[src/rtl/det4_host_ctrl.sv]
// rtl/det4_host_ctrl.sv - host initiator that streams a 4x4 matrix to the determinant unit and returns its result
// Optional WAIT timeout abort is compiled in with `define DET_TIMEOUT_EN.
module det4_host_ctrl #(
    parameter int TIMEOUT = 255
) (
    input  logic         clk,
    input  logic         rst,
    input  logic         in_valid,
    input  logic [7:0]   in_data,
    output logic         in_ready,
    output logic [127:0] mat_out,
    output logic         det_start,
    input  logic         det_done,
    input  logic [15:0]  det_result,
    output logic         res_valid,
    output logic [15:0]  res_data,
    output logic         res_err,
    input  logic         res_ready
);

    typedef enum logic [1:0] {S_LOAD, S_START, S_WAIT, S_OUT} state_t;

    state_t         state_q, state_d;
    logic [3:0]     idx_q, idx_d;
    logic [127:0]   mat_q, mat_d;
    logic [15:0]    res_data_q, res_data_d;
    logic           res_valid_q, res_valid_d;
    logic           accept;
    logic           timeout_hit;

    assign accept = (state_q == S_LOAD) && in_valid;

`ifdef DET_TIMEOUT_EN
    logic [7:0] cnt_q, cnt_d;
    logic       res_err_q, res_err_d;

    // The counter holds the number of WAIT cycles already completed, so the
    // TIMEOUT-th WAIT cycle is the one where it equals TIMEOUT-1.
    assign timeout_hit = (state_q == S_WAIT) && !det_done && (cnt_q == 8'(TIMEOUT - 1));
    assign cnt_d       = (state_q == S_WAIT) ? cnt_q + 8'd1 : 8'd0;
    assign res_err     = res_err_q;

    always_ff @(posedge clk or posedge rst) begin
        if (rst) begin
            cnt_q     <= 8'd0;
            res_err_q <= 1'b0;
        end else begin
            cnt_q     <= cnt_d;
            res_err_q <= res_err_d;
        end
    end

    always_comb begin
        res_err_d = res_err_q;
        if (state_q == S_WAIT) begin
            if (det_done)
                res_err_d = 1'b0;
            else if (timeout_hit)
                res_err_d = 1'b1;
        end else if (state_q == S_OUT && res_ready) begin
            res_err_d = 1'b0;
        end
    end
`else
    logic unused_timeout;
    assign unused_timeout = ^8'(TIMEOUT);
    assign timeout_hit    = 1'b0;
    assign res_err        = 1'b0;
`endif

    always_ff @(posedge clk or posedge rst) begin
        if (rst)
            state_q <= S_LOAD;
        else
            state_q <= state_d;
    end

    always_comb begin
        state_d = state_q;
        case (state_q)
            S_LOAD:  if (accept && idx_q == 4'd15) state_d = S_START;
            S_START: state_d = S_WAIT;
            S_WAIT:  if (det_done || timeout_hit) state_d = S_OUT;
            S_OUT:   if (res_ready) state_d = S_LOAD;
            default: state_d = S_LOAD;
        endcase
    end

    always_comb begin
        in_ready    = (state_q == S_LOAD) && !rst;
        det_start   = (state_q == S_START);
        idx_d       = idx_q;
        mat_d       = mat_q;
        res_data_d  = res_data_q;
        res_valid_d = res_valid_q;
        case (state_q)
            S_LOAD: begin
                if (accept) begin
                    mat_d[{idx_q, 3'b000} +: 8] = in_data;
                    idx_d = idx_q + 4'd1;
                end
            end
            S_WAIT: begin
                if (det_done) begin
                    res_data_d  = det_result;
                    res_valid_d = 1'b1;
                end else if (timeout_hit) begin
                    res_data_d  = 16'h8000;
                    res_valid_d = 1'b1;
                end
            end
            S_OUT: begin
                if (res_ready) res_valid_d = 1'b0;
            end
            default: ;
        endcase
    end

    always_ff @(posedge clk or posedge rst) begin
        if (rst) begin
            idx_q       <= 4'd0;
            mat_q       <= 128'd0;
            res_data_q  <= 16'd0;
            res_valid_q <= 1'b0;
        end else begin
            idx_q       <= idx_d;
            mat_q       <= mat_d;
            res_data_q  <= res_data_d;
            res_valid_q <= res_valid_d;
        end
    end

    assign mat_out   = mat_q;
    assign res_data  = res_data_q;
    assign res_valid = res_valid_q;

endmodule

[config.mk]
export PLATFORM = ihp-sg13g2
export DESIGN_NAME = det4_host_ctrl
export DESIGN_NICKNAME = d
export VERILOG_FILES = /design/src/rtl/det4_host_ctrl.sv
export SDC_FILE = /design/constraint.sdc
export NUM_CORES = 1
export LEC_CHECK = 0
export BUFFER_PORTS_ARGS = -buffer_cell sg13g2_buf_2
export CAP_MARGIN = 20
export CORE_MARGIN = 30
export CORE_UTILIZATION = 47
export CTS_CLUSTER_SIZE = 8
export DETAILED_ROUTE_END_ITERATION = 8
export PLACE_DENSITY = 0.86
export SYNTH_ARGS = -nofsm -noshare
export SYNTH_HDL_FRONTEND = slang
export SYNTH_SLANG_ARGS = --single-unit
[constraint.sdc]
create_clock -name clk -period 4.25 [get_ports clk]
set_clock_uncertainty 0.1 [all_clocks]
set_input_delay 0.2125 -clock clk [delete_from_list [all_inputs] [get_ports clk]]
set_output_delay 0.2125 -clock clk [all_outputs]
set_load 0.005 [all_outputs]
# Word-level counts from Yosys, hierarchy flattened
# Cells that the tools add are included.
[classes]
n_reduce_logical = 10
mux = 9
n_eq_ne = 7
n_addsub = 2
n_shift = 2
[op_table]
columns = ["op", "count"]
rows = [
  ["$bwmux W128", 1],
  ["$shift A8 B9 Y128 const A", 1],
  ["$shiftx A8 B9 Y128", 1],
  ["$mux W16", 1],
  ["$neg A7 Y9", 1],
  ["$pmux W2 S4", 1],
  ["$mux W2", 3],
  ["$reduce_and A3 Y1", 2],
  ["$add A4 B1 Y4 const B", 1],
  ["$eq A2 B2 Y1 const B", 2],
  ["$eq A4 B4 Y1 const B", 1],
  ["$ne A2 B2 Y1 const B", 2],
  ["$reduce_and A2 Y1", 2],
  ["$logic_and A1 B1 Y1", 3],
  ["$eq A2 B1 Y1 const B", 1],
  ["$logic_not A2 Y1", 1],
  ["$mux W1", 2],
  ["$ne A2 B1 Y1 const B", 1],
  ["$pmux W1 S2", 1],
  ["$reduce_bool A2 Y1", 1],
  ["$logic_not A1 Y1", 1],
]
[word_totals]
elab_cells = 35
in_bits = 29
regBits = 151

# Logic depth before layout (Yosys ltp)
# Gate-level depths: netlist of run 1.
[logic_depth]
depth_word = 5
depth_mapped = 6

# Worst setup path after synthesis of run 1
# OpenSTA, ideal clock, no wires.
[synth_path]
path_kind = "register to register"
startpoint = "reg state_q[1]"
endpoint = "reg mat_q[33] (netlist: mat_out[33])"
path_slack_ns = 3.110
n_path_buf = 3
setup_time_ns = 0.122
arrival_ns = 0.918
path_stages_with_launch = 7
period_less_slack_ns = 1.140
cell_sequence = "dfrbpq_1 > buf_16 > nand2b_2 > buf_8 > nor4_2 > buf_8 > mux2_1"
[synth_via]
elab_chain_len = 3
[synth_rtl]
columns = ["element", "line_no", "rtl"]
rows = [
  ["from (decl)", "23", "state_t state_q, state_d;"],
  ["from (signal assigned)", "75", "state_q <= state_d;"],
  ["$logic_not A2 Y1 (*)", "31, 96", ""],
  ["$logic_and A1 B1 Y1", "31", "assign accept = (state_q == S_LOAD) && in_valid;"],
  ["$reduce_and A2 Y1 (no line) (*)", "--", ""],
  ["to (signal assigned)", "127", "mat_q <= mat_d;"],
  ["to (decl)", "25", "logic [127:0] mat_q, mat_d;"],
]
# Every way passes the cells marked *; elsewhere a longest branch is shown, timed or not.
# A chain may end at the register's enable or synchronous reset.

# Final worst setup path of run 1
[layout_path]
startpoint = "reg idx_q[0]"
endpoint = "reg mat_q[74] (netlist: mat_out[74])"
[layout_via]
elab_chain_len = 3
elab_cells_between_ends = 4
[layout_rtl]
columns = ["element", "line_no", "rtl"]
rows = [
  ["from (decl)", "24", "logic [3:0] idx_q, idx_d;"],
  ["from (signal assigned)", "126", "idx_q <= idx_d;"],
  ["$neg A7 Y9 (*)", "99", "mat_d[{idx_q, 3'b000} +: 8] = in_data;"],
  ["$shiftx A8 B9 Y128 / $shift A8 B9 Y128 (equally long branches)", "99", ""],
  ["$bwmux W128 (*)", "99", ""],
]
# Marked as above.

==> results of run 1 <==
-- worst max-delay path: stages, from the launching register on --
cell	delay, ns
dfrbpq_1	0.27
nor2b_2	0.19
nand4_1	0.70
mux2_1	0.29
-- state kept, by name (all words and copies together) (netlist names) --
name / cells
res_valid: 1
idx_q: 4
mat_out: 128
res_data: 16
state_q: 2
-- cell usage after synthesis, drive strengths merged --
cell type / n / area, sq um
and3: 4 / 50.80
dfrbpq: 151 / 7397
mux2: 144 / 2613
inv: 3 / 16.33
a21oi: 1 / 9.072
or3: 2 / 25.40
nor2b: 5 / 52.62
o21ai: 2 / 18.14
nand3: 3 / 27.22
buf: 41 / 685.8
nand3b: 1 / 12.70
and2: 7 / 63.50
nand2: 6 / 43.55
tielo: 1 / 7.258
nor3: 6 / 90.72
xnor2: 4 / 58.06
or2: 3 / 29.03
nand4: 2 / 21.77
nand2b: 6 / 65.32
nor2: 3 / 21.77
nor4: 8 / 174.2
-- repair_timing --
item / 4_1_cts / 5_1_grt
hold buffers: 24 / 0
endpoints found under the hold margin: 29 / 0
resized for setup: 0 / 0
setup buffers: 0 / 0
-- cell families (layout without fill, tap and decap cells) --
kind of cell,after synthesis,in the layout
flip-flops,151,151
multiplexers,144,144
AND/OR/NAND/NOR,56,56
buffers and inverters,44,305
XOR/XNOR,4,4
AO/OA/AOI/OAI,3,3
other,1,1
-- cell usage in the layout, fill, tap and decap left out --
| cell | Yosys | final |
|---|---|---|
| nor2b_1 | 3 | 3 |
| mux2_1 | 144 | 144 |
| a21oi_1 | 1 | 1 |
| nand2_1 | 6 | 6 |
| nand2b_2 | 2 | 2 |
| and3_1 | 4 | 4 |
| nand3b_1 | 1 | 1 |
| or3_1 | 2 | 2 |
| nor2_1 | 3 | 3 |
| or2_2 | 1 | 1 |
| or2_1 | 2 | 2 |
| buf_8 | 9 | 33 |
| dfrbpq_1 | 151 | 151 |
| xnor2_1 | 4 | 4 |
| o21ai_1 | 2 | 2 |
| buf_1 | 12 | 45 |
| and2_1 | 7 | 7 |
| inv_1 | 3 | 12 |
| nor3_2 | 5 | 5 |
| buf_16 | 4 | 16 |
| tielo | 1 | 1 |
| nand3_1 | 3 | 3 |
| nor2b_2 | 2 | 2 |
| nand4_1 | 2 | 2 |
| nand2b_1 | 4 | 4 |
| nor3_1 | 1 | 1 |
| nor4_2 | 8 | 8 |
| buf_2 | 5 | 175 |
| dlygate4sd3_1 | 0 | 24 |
-- routing by layer --
layer | wire length (um) | part of all wire | global-route usage
Metal2 | 14240 | 0.53 | 0.1801
Metal4 | 346 | 0.013 | 0.0004588
Metal3 | 12070 | 0.45 | 0.1232
Metal5 | 0 | 0 | 0
-- how the worst max path moves through the flow --
| stage | to | from |
|---|---|---|
| 3_3_place_gp | mat_out[70] | rst |
| 4_1_cts | mat_out[74] | idx_q[0] |
| 2_1_floorplan | idx_q[0] | rst |
| 3_5_place_dp | mat_out[119] | rst |
| 6_report | mat_out[74] | idx_q[0] |
| 5_1_grt | mat_out[74] | idx_q[0] |
-- final cells by class --
class | count | area [sq um]
inverters | 3 | 16.33
multi-input cells | 207 | 3377
clock inverters | 9 | 48.99
clock buffers | 49 | 1504
repair buffers | 244 | 2306
fillers | 1112 | 9520
tie cells | 1 | 7.258
flip-flops and latches | 151 | 7397
-- metrics by stage --
| step | cell area, sq um | instances | util | hold slack, ns | total power, uW |
|---|---|---|---|---|---|
| 6_report | 14660 | 664 | 0.6062 | 0.02341 | 5806 |
| 5_1_grt | 14660 | 664 | 0.6062 | 0.02386 | 6039 |
| 4_1_cts | 14660 | 664 | 0.6062 | 0.01448 | 5842 |
| 3_5_place_dp | 12710 | 582 | 0.5258 | 0.2061 | 4206 |
| 3_3_place_gp | 12710 | 582 | 0.5258 | 0.1947 | 4160 |
| 2_1_floorplan | 11480 | 403 | - | 0.1799 | 3628 |
-- where the power goes --
group          switching, uW  internal, uW
clock network            486          1120
logic                    484           677
registers                249          2790
==> flow_summary.yaml, run 1 <==
status:
  status: "complete, but fails checks"
  violations: "fanout limit"
sta:
  drv_fanout: 1
  layout_setup_ws_ns: 2.576
  setup_viol_count_final: 0
  fmax_mhz: 597.3
  relSlewSlack: 0.6636
  min_period_over_period: 0.3939
  tightest_slew_ns: 0.8435
  rsz0062_at_grt: "no"
  hold_viol: 0
  slew_violations: 0
  period_minus_slack_ns: 1.674
  finalSetupTns_ns: 0
cts:
  htree_levels: 5
  clk_pin_slew_ns: 0.03
  clock-sinks: 151
  root_buffer: "buf_8"
  cts_tree: "built"
  cts_buffers: 49
  clk_latency_ns: 0.37
  clk_path_buf_depth: 3
setup_path:
  reg2reg_depth: 3
  worst-path-max-fanout: 8
  cp-end-kind: "flop"
  reg2reg_from: "idx_q[0]"
  ff2ff_setup_slack_ns: 2.58
  reg2reg_to: "mat_out[74]"
  cp.required_ns: 4.39
  worst-setup-path-type: "flop to flop"
  cp-start-kind: "flop"
  worstPathArrival_ns: 1.82
detailed_routing:
  drt_iter0_markers: 217
  dr.pass1.iters: 4
  vias: 4058
  ant_nets: 0
  drcViolationCount: 0
  wirelength_um: 26660
  wl_per_cell_um: 40.15
  drt-vias-per-instance: 6.111
floorplanning:
  core.rowCount: 41
  die_h_um: 216.3
  die-area_sq_um: 46790
  tapCellCount: 0
  ioPinCount: 177
  die_w_um: 216.3
  start_util: 0.4750
  core_area_sq_um: 24180
hold_path:
  hold_class: "input port to flop"
  hp-start: "in_valid"
  hold_end: "idx_q[0]"
  whs_path_depth: 4
synthesis:
  yosysSeqAreaShare: 0.6442
  syn_area_per_cell_sq_um: 28.49
  ys.warnings.count: 1
  synthSimpleGateAreaFrac: 0.05909
  netlist_area_sq_um: 11480
  synth_compound_area_frac: 0.002370
  syn_nets: 432
  synth_seq_cells: 151
  synth_comb_area_leader: "multiplexers"
  syn_inst: 403
  synthXorXnorAreaFrac: 0.005056
  muxShareOfSynthArea: 0.2275
  synth.distinct_cells: 29
placement:
  place_ws_ns: 2.401
  dp_hpwl_um: 20260
  io_buffer_count: 175
  gp_congestion: 0.5898
global_route:
  grt_overflow: 0
  grt_start_max_net_pins: 17
  antenna_found_initial: 0
  grt_pass1_vias: 4370
  grt_pass1_wl_um: 38020
  globalRouteTotalUtil: 0.07448
layout:
  nets: 686
  drive_above_1_share: 0.3645
  diodes: 0
  syn_to_final_growth_pct: 27.63
power:
  vdd_ir_drop_max_v: 0.002707
  p_per_area_nw_per_um2: 396.2
  p_leak_uw: 0.7313
run:
  cap_violations: 0
Power figures use the tool's default switching activity.
==> run 2, diff against run 1 <==
--- a/config.mk
+++ b/config.mk
@@ -5,6 +5,7 @@
 export SDC_FILE = /design/constraint.sdc
 export NUM_CORES = 1
 export LEC_CHECK = 0
+export ABC_AREA = 1
 export BUFFER_PORTS_ARGS = -buffer_cell sg13g2_buf_2
 export CAP_MARGIN = 20
 export CORE_MARGIN = 30
==> constraint.sdc (replaced) <==
create_clock -name clk -period 1.55 [get_ports clk]
set_clock_uncertainty 0.1 [all_clocks]
set_input_delay 0.0775 -clock clk [delete_from_list [all_inputs] [get_ports clk]]
set_output_delay 0.0775 -clock clk [all_outputs]
set_load 0.005 [all_outputs]
==> flow_summary.yaml, run 2 <==
power:
  vdd_ir_drop_max_v: 0.02194
  p_leak_uw: 0.6787
  p_per_area_nw_per_um2: 1024
cts:
  cts_tree: "built"
  clock-sinks: 151
  cts_buffers: 49
  clk_pin_slew_ns: 0.03
  clk_latency_ns: 0.37
  htree_levels: 5
  clk_path_buf_depth: 3
  root_buffer: "buf_8"
sta:
  drv_fanout: 1
  hold_viol: 0
  setup_viol_count_final: 0
  min_period_over_period: 0.9210
  finalSetupTns_ns: 0
  slew_violations: 0
  relSlewSlack: 0.8673
  tightest_slew_ns: 0.3326
  layout_setup_ws_ns: 0.1224
  rsz0062_at_grt: "no"
  period_minus_slack_ns: 1.428
  fmax_mhz: 700.5
  holdWs_ns: 0.03839
global_route:
  globalRouteTotalUtil: 0.08350
  antenna_found_initial: 0
  grt_pass1_wl_um: 43920
  grt_start_max_net_pins: 17
  grt_pass1_vias: 5552
  grt_overflow: 0
setup_path:
  worst-setup-path-type: "flop to flop"
  path_common_cell: "nand3_1"
  worstPathArrival_ns: 1.57
  crit_path_top_delay_cell: "dlygate4sd3_1"
  reg2reg_from: "state_q[1]"
  cp.required_ns: 1.69
  path_delay_family: "buffers and inverters"
  worst-path-max-fanout: 7
  reg2reg_to: "state_q[0]"
  cp-end-kind: "flop"
  cp-start-kind: "flop"
  ff2ff_setup_slack_ns: 0.12
  cpPeakStageDelay_ns: 0.39
  reg2reg_depth: 7
  path_buf_inv: 3
  cp_cell_sequence: "inv_4, nand3_1, buf_4, nor2_2, nand2_2, nand3_1, dlygate4sd3_1"
hold_path:
  hold_class: "input port to flop"
  hp-start: "in_valid"
  hold_end: "idx_q[2]"
  whs_path_depth: 5
synthesis:
  syn_area_per_cell_sq_um: 18.28
  netlist_area_sq_um: 11540
  ys.warnings.count: 1
  synth.area.top_cells: "dfrbpq_1 64%, nand2_1 11%, nand3_1 5.0%"
  synth_flop_cell: "dfrbpq_1"
  synth_seq_cells: 151
  yosys-top-cells-count: "176 x nand2_1, 151 x dfrbpq_1, 63 x nand3_1"
  synth.distinct_cells: 24
  synth.top_cell.area_share: 0.6411
  syn_inst: 631
  yosysMostFrequentCell: "nand2_1"
  syn_nets: 660
  yosysSeqAreaShare: 0.6411
  yosys.area.top_type: "dfrbpq_1"
floorplanning:
  ioPinCount: 177
  die-area_sq_um: 46950
  start_util: 0.4772
  core.rowCount: 41
  die_h_um: 216.7
  tapCellCount: 0
  die_w_um: 216.7
  core_area_sq_um: 24180
placement:
  placed_area_sq_um: 13360
  gp_congestion: 0.5763
  dp_hpwl_um: 22410
  io_buffer_count: 175
  place_ws_ns: 0.06694
detailed_routing:
  drcViolationCount: 0
  vias: 5462
  wl_per_cell_um: 32.15
  dr.pass1.iters: 6
  drt_iter0_markers: 247
  wirelength_um: 30190
  drt-vias-per-instance: 5.817
  ant_nets: 0
layout:
  syn_to_final_growth_pct: 33.48
  drive_above_1_share: 0.2822
  layout_commonest_cell: "buf_2"
  diodes: 0
  largest_reg_flops: 128
  nets: 961
  fin_area_sq_um: 15400
  final_cell_mix: "184 x buf_2, 176 x nand2_1, 151 x dfrbpq_1"
status:
  violations: "fanout limit"
  status: "complete, but fails checks"
run:
  cap_violations: 0
-- run 2: cell types whose count changed after synthesis, moves of 10 or more --
cell / change
nand2_1: +170
a21oi_1: +23
mux2_1: -128
nor2_1: +39
inv_1: +32
nand3_1: +60
o21ai_1: +45
nand2_2: +10
-- run 2: what timing repair did --
item                                   in CTS  in global routing
setup buffers                               0                  2
setup endpoints to repair                   0                 36
gates resized for setup                     0                  3
hold buffers                               28                  0
endpoints found under the hold margin      68                  0
-- run 2: worst reg2reg max path, stage by stage (launching register included) --
cell and delay [ns]:
dfrbpq_1 0.23, inv_4 0.04, nand3_1 0.10, buf_4 0.14
nor2_2 0.11, nand2_2 0.13, nand3_1 0.06, dlygate4sd3_1 0.39
-- run 2: worst max-delay path by stage --
stage | start | endpoint | slack [ns] | depth (start not counted)
floorplan | state_q[0] | res_data[0] | 0.40 | 5
global placement | idx_q[0] | mat_out[13] | 0.15 | 8
detailed placement | idx_q[0] | mat_out[12] | 0.07 | 8
CTS | idx_q[1] | mat_out[21] | 0.04 | 8
global route | state_q[1] | state_q[0] | 0.02 | 7
finish | state_q[1] | state_q[0] | 0.12 | 7
-- run 2: cells by family (layout without fill, tap and decap cells) --
kind of cell,after synthesis,in the layout,synth area share
flops,151,151,0.6411
compound gates,71,71,0.05583
xor+xnor,2,2,0.002516
mux,16,16,0.02516
simple gates,314,314,0.2183
other cells,1,1,0.0006290
buf+inv,76,384,0.05646
-- run 2: metrics by stage --
stage / util / cells / power (uW)
3_3_place_gp: 0.5526 / 851 / 11180
4_1_cts: 0.6357 / 937 / 15820
3_5_place_dp: 0.5526 / 851 / 11330
2_1_floorplan: - / 631 / 9472
6_report: 0.6370 / 939 / 15770
5_1_grt: 0.6370 / 939 / 16480
-- run 2: cell type report --
class / count / area [sq um]
tie cells: 1 / 7.258
repair buffers: 285 / 2703
clock buffers: 49 / 1504
inverters: 41 / 246.8
fillers: 1148 / 8776
flip-flops and latches: 151 / 7397
clock inverters: 9 / 48.99
multi-input cells: 403 / 3493
-- run 2: report_power, final --
| group | internal [uW] | switching (uW) |
|---|---|---|
| Combinational | 1550 | 1830 |
| Sequential | 7410 | 569 |
| Clock | 3070 | 1330 |
-- run 2: per-layer routing --
metal   wire [um]  track usage  vias to the layer above  share of wire
Metal1          -            -                     2774              -
Metal2      15910       0.2053                     2569           0.53
Metal3      13710       0.1358                      115           0.45
Metal4        541            0                        4          0.018
Metal5         29            0                        -        0.00096
==> run 3, diff against run 2 <==
==> constraint.sdc (replaced) <==
create_clock -name clk -period 1.5 [get_ports clk]
set_clock_uncertainty 0.1 [all_clocks]
set_input_delay 0.075 -clock clk [delete_from_list [all_inputs] [get_ports clk]]
set_output_delay 0.075 -clock clk [all_outputs]
set_load 0.005 [all_outputs]
==> flow_summary.yaml, run 3 (synthesized netlist as in run 2, its figures left out) <==
status:
  status: "complete, but fails checks"
  violations: "fanout limit"
detailed_routing:
  vias: 5492
  ant_nets: 0
  drcViolationCount: 0
  wirelength_um: 30460
  dr.pass1.iters: 4
  wl_metal4_um: 849
  wl_metal3_um: 13930
  drt-vias-per-instance: 5.836
  wirelength_metal2_um: 15680
  drt_iter0_markers: 317
  wl_per_cell_um: 32.37
sta:
  drv_fanout: 1
  period_minus_slack_ns: 1.389
  slew_violations: 0
  rsz0062_at_grt: "no"
  tightest_slew_ns: 0.3315
  holdWs_ns: 0.04956
  fmax_mhz: 720.0
  min_period_over_period: 0.9260
  relSlewSlack: 0.8678
  finalSetupTns_ns: 0
  setup_viol_count_final: 0
  hold_viol: 0
cts:
  cts_buffers: 49
  root_buffer: "buf_8"
  cts_tree: "built"
  htree_levels: 5
  clk_path_buf_depth: 3
  clk_pin_slew_ns: 0.03
  clk_latency_ns: 0.37
  clock-sinks: 151
placement:
  placed_area_sq_um: 13350
  io_buffer_count: 175
  dp_hpwl_um: 22480
  gp_congestion: 0.5803
layout:
  final_cell_mix: "187 x buf_2, 176 x nand2_1, 151 x dfrbpq_1"
  nets: 963
  layout_commonest_cell: "buf_2"
  largest_reg_flops: 128
  syn_to_final_growth_pct: 33.35
  regArea_sq_um: 7397
  multi_input_area_sq_um: 3482
  n_fill_cell: 1134
  diodes: 0
  fin_area_sq_um: 15390
  drive_above_1_share: 0.2806
  fin_util: 0.6364
power:
  swShare: 0.2373
  vdd_ir_drop_max_v: 0.01348
  total_power_uw: 16270
  p_per_area_nw_per_um2: 1058
  seq_power_share: 0.507
  p_leak_uw: 0.6805
  power_switching_uw: 3863
  power_frac_comb: 0.212
  p_clk_frac: 0.281
  internal-power_uw: 12410
setup_path:
  cp-end-kind: "flop"
  ff2ff_setup_slack_ns: 0.11
  reg2reg_to: "mat_out[40]"
  reg2reg_depth: 8
  reg2reg_from: "idx_q[0]"
  worst-setup-path-type: "flop to flop"
  worstPathArrival_ns: 1.54
  cp-start-kind: "flop"
  worst-path-max-fanout: 8
  cp.required_ns: 1.65
floorplanning:
  die_w_um: 216.7
  die_h_um: 216.7
  ioPinCount: 177
  die-area_sq_um: 46950
  core_area_sq_um: 24180
  core.rowCount: 41
  start_util: 0.4772
  tapCellCount: 0
global_route:
  grt_overflow: 0
  globalRouteTotalUtil: 0.08497
  antenna_found_initial: 0
  grt_start_max_net_pins: 17
  grt_pass1_wl_um: 44580
  grt_pass1_vias: 5701
hold_path:
  hp-start: "in_valid"
  whs_path_depth: 5
  hold_end: "idx_q[2]"
  hold_class: "input port to flop"
run:
  cap_violations: 0
==> run 3: cell types whose count changed in the layout (fill, tap and decap cells not counted) <==
cell and change:
buf_1 +1, buf_2 +3, buf_4 -1, buf_8 -1
nor2_1 +1, nor2_2 -1, nor3_1 +1, nor3_2 -1
==> run 3: how the worst max path moves through the flow <==
stage                          start     endpoint  slack (ns)  depth (start not counted)
after global routing        idx_q[0]   mat_out[5]      0.0006                          6
after CTS                   idx_q[0]  mat_out[23]        0.11                          7
after detailed placement    idx_q[0]  mat_out[23]         0.1                          7
after floorplan           state_q[0]  res_data[0]        0.35                          5
after global placement      idx_q[0]  mat_out[16]        0.17                          7
final                       idx_q[0]  mat_out[40]        0.11                          8
==> run 3: critical path: stages, from the launching register on <==
cell      delay, ns
dfrbpq_1       0.23
nor2_2         0.13
nand3_1        0.16
nand2_2        0.13
buf_1          0.14
nand3_1        0.08
buf_1          0.16
nand2_1        0.08
nand2_1        0.06
==> run 3: layer usage <==
| layer | part of all wire | GRT usage | up-vias |
|---|---|---|---|
| Metal1 | - | - | 2775 |
| Metal2 | 0.51 | 0.2034 | 2592 |
| Metal3 | 0.46 | 0.1409 | 123 |
| Metal4 | 0.028 | 0.002196 | 2 |
| Metal5 | 0.000066 | 0 | - |
==> run 3: final cells by class <==
cell class	count	area share
clock inverter	9	0.003184
sequential	151	0.4808
tie	1	0.0004717
multi-input combinational	403	0.2263
clock buffer	49	0.09776
timing repair buffer	287	0.1755
inverter	41	0.01604
==> run 3: per-stage QoR <==
stage / setup WS [ns] / instances
detailed placement: 0.09739 / 853
CTS: 0.1050 / 939
floorplan: 0.3524 / 631
finish: 0.1110 / 941
global placement: 0.1669 / 853
global route: 0.0005642 / 941
==> run 3: what timing repair did <==
item	4_1_cts	5_1_grt
hold buffers	28	0
gates resized for setup	0	3
setup endpoints to repair	0	14
endpoints found under the hold margin	65	0
setup buffers	0	2
==> run 3: power by group through the flow <==
| stage | Clock, uW | Sequential, uW | Combinational (uW) |
|---|---|---|---|
| floorplan | 0 | 8170 | 1620 |
| global placement | 0 | 8220 | 3300 |
| detailed placement | 0 | 8260 | 3410 |
| CTS | 4590 | 8240 | 3490 |
| global route | 4810 | 8360 | 3870 |
| finish | 4580 | 8250 | 3450 |
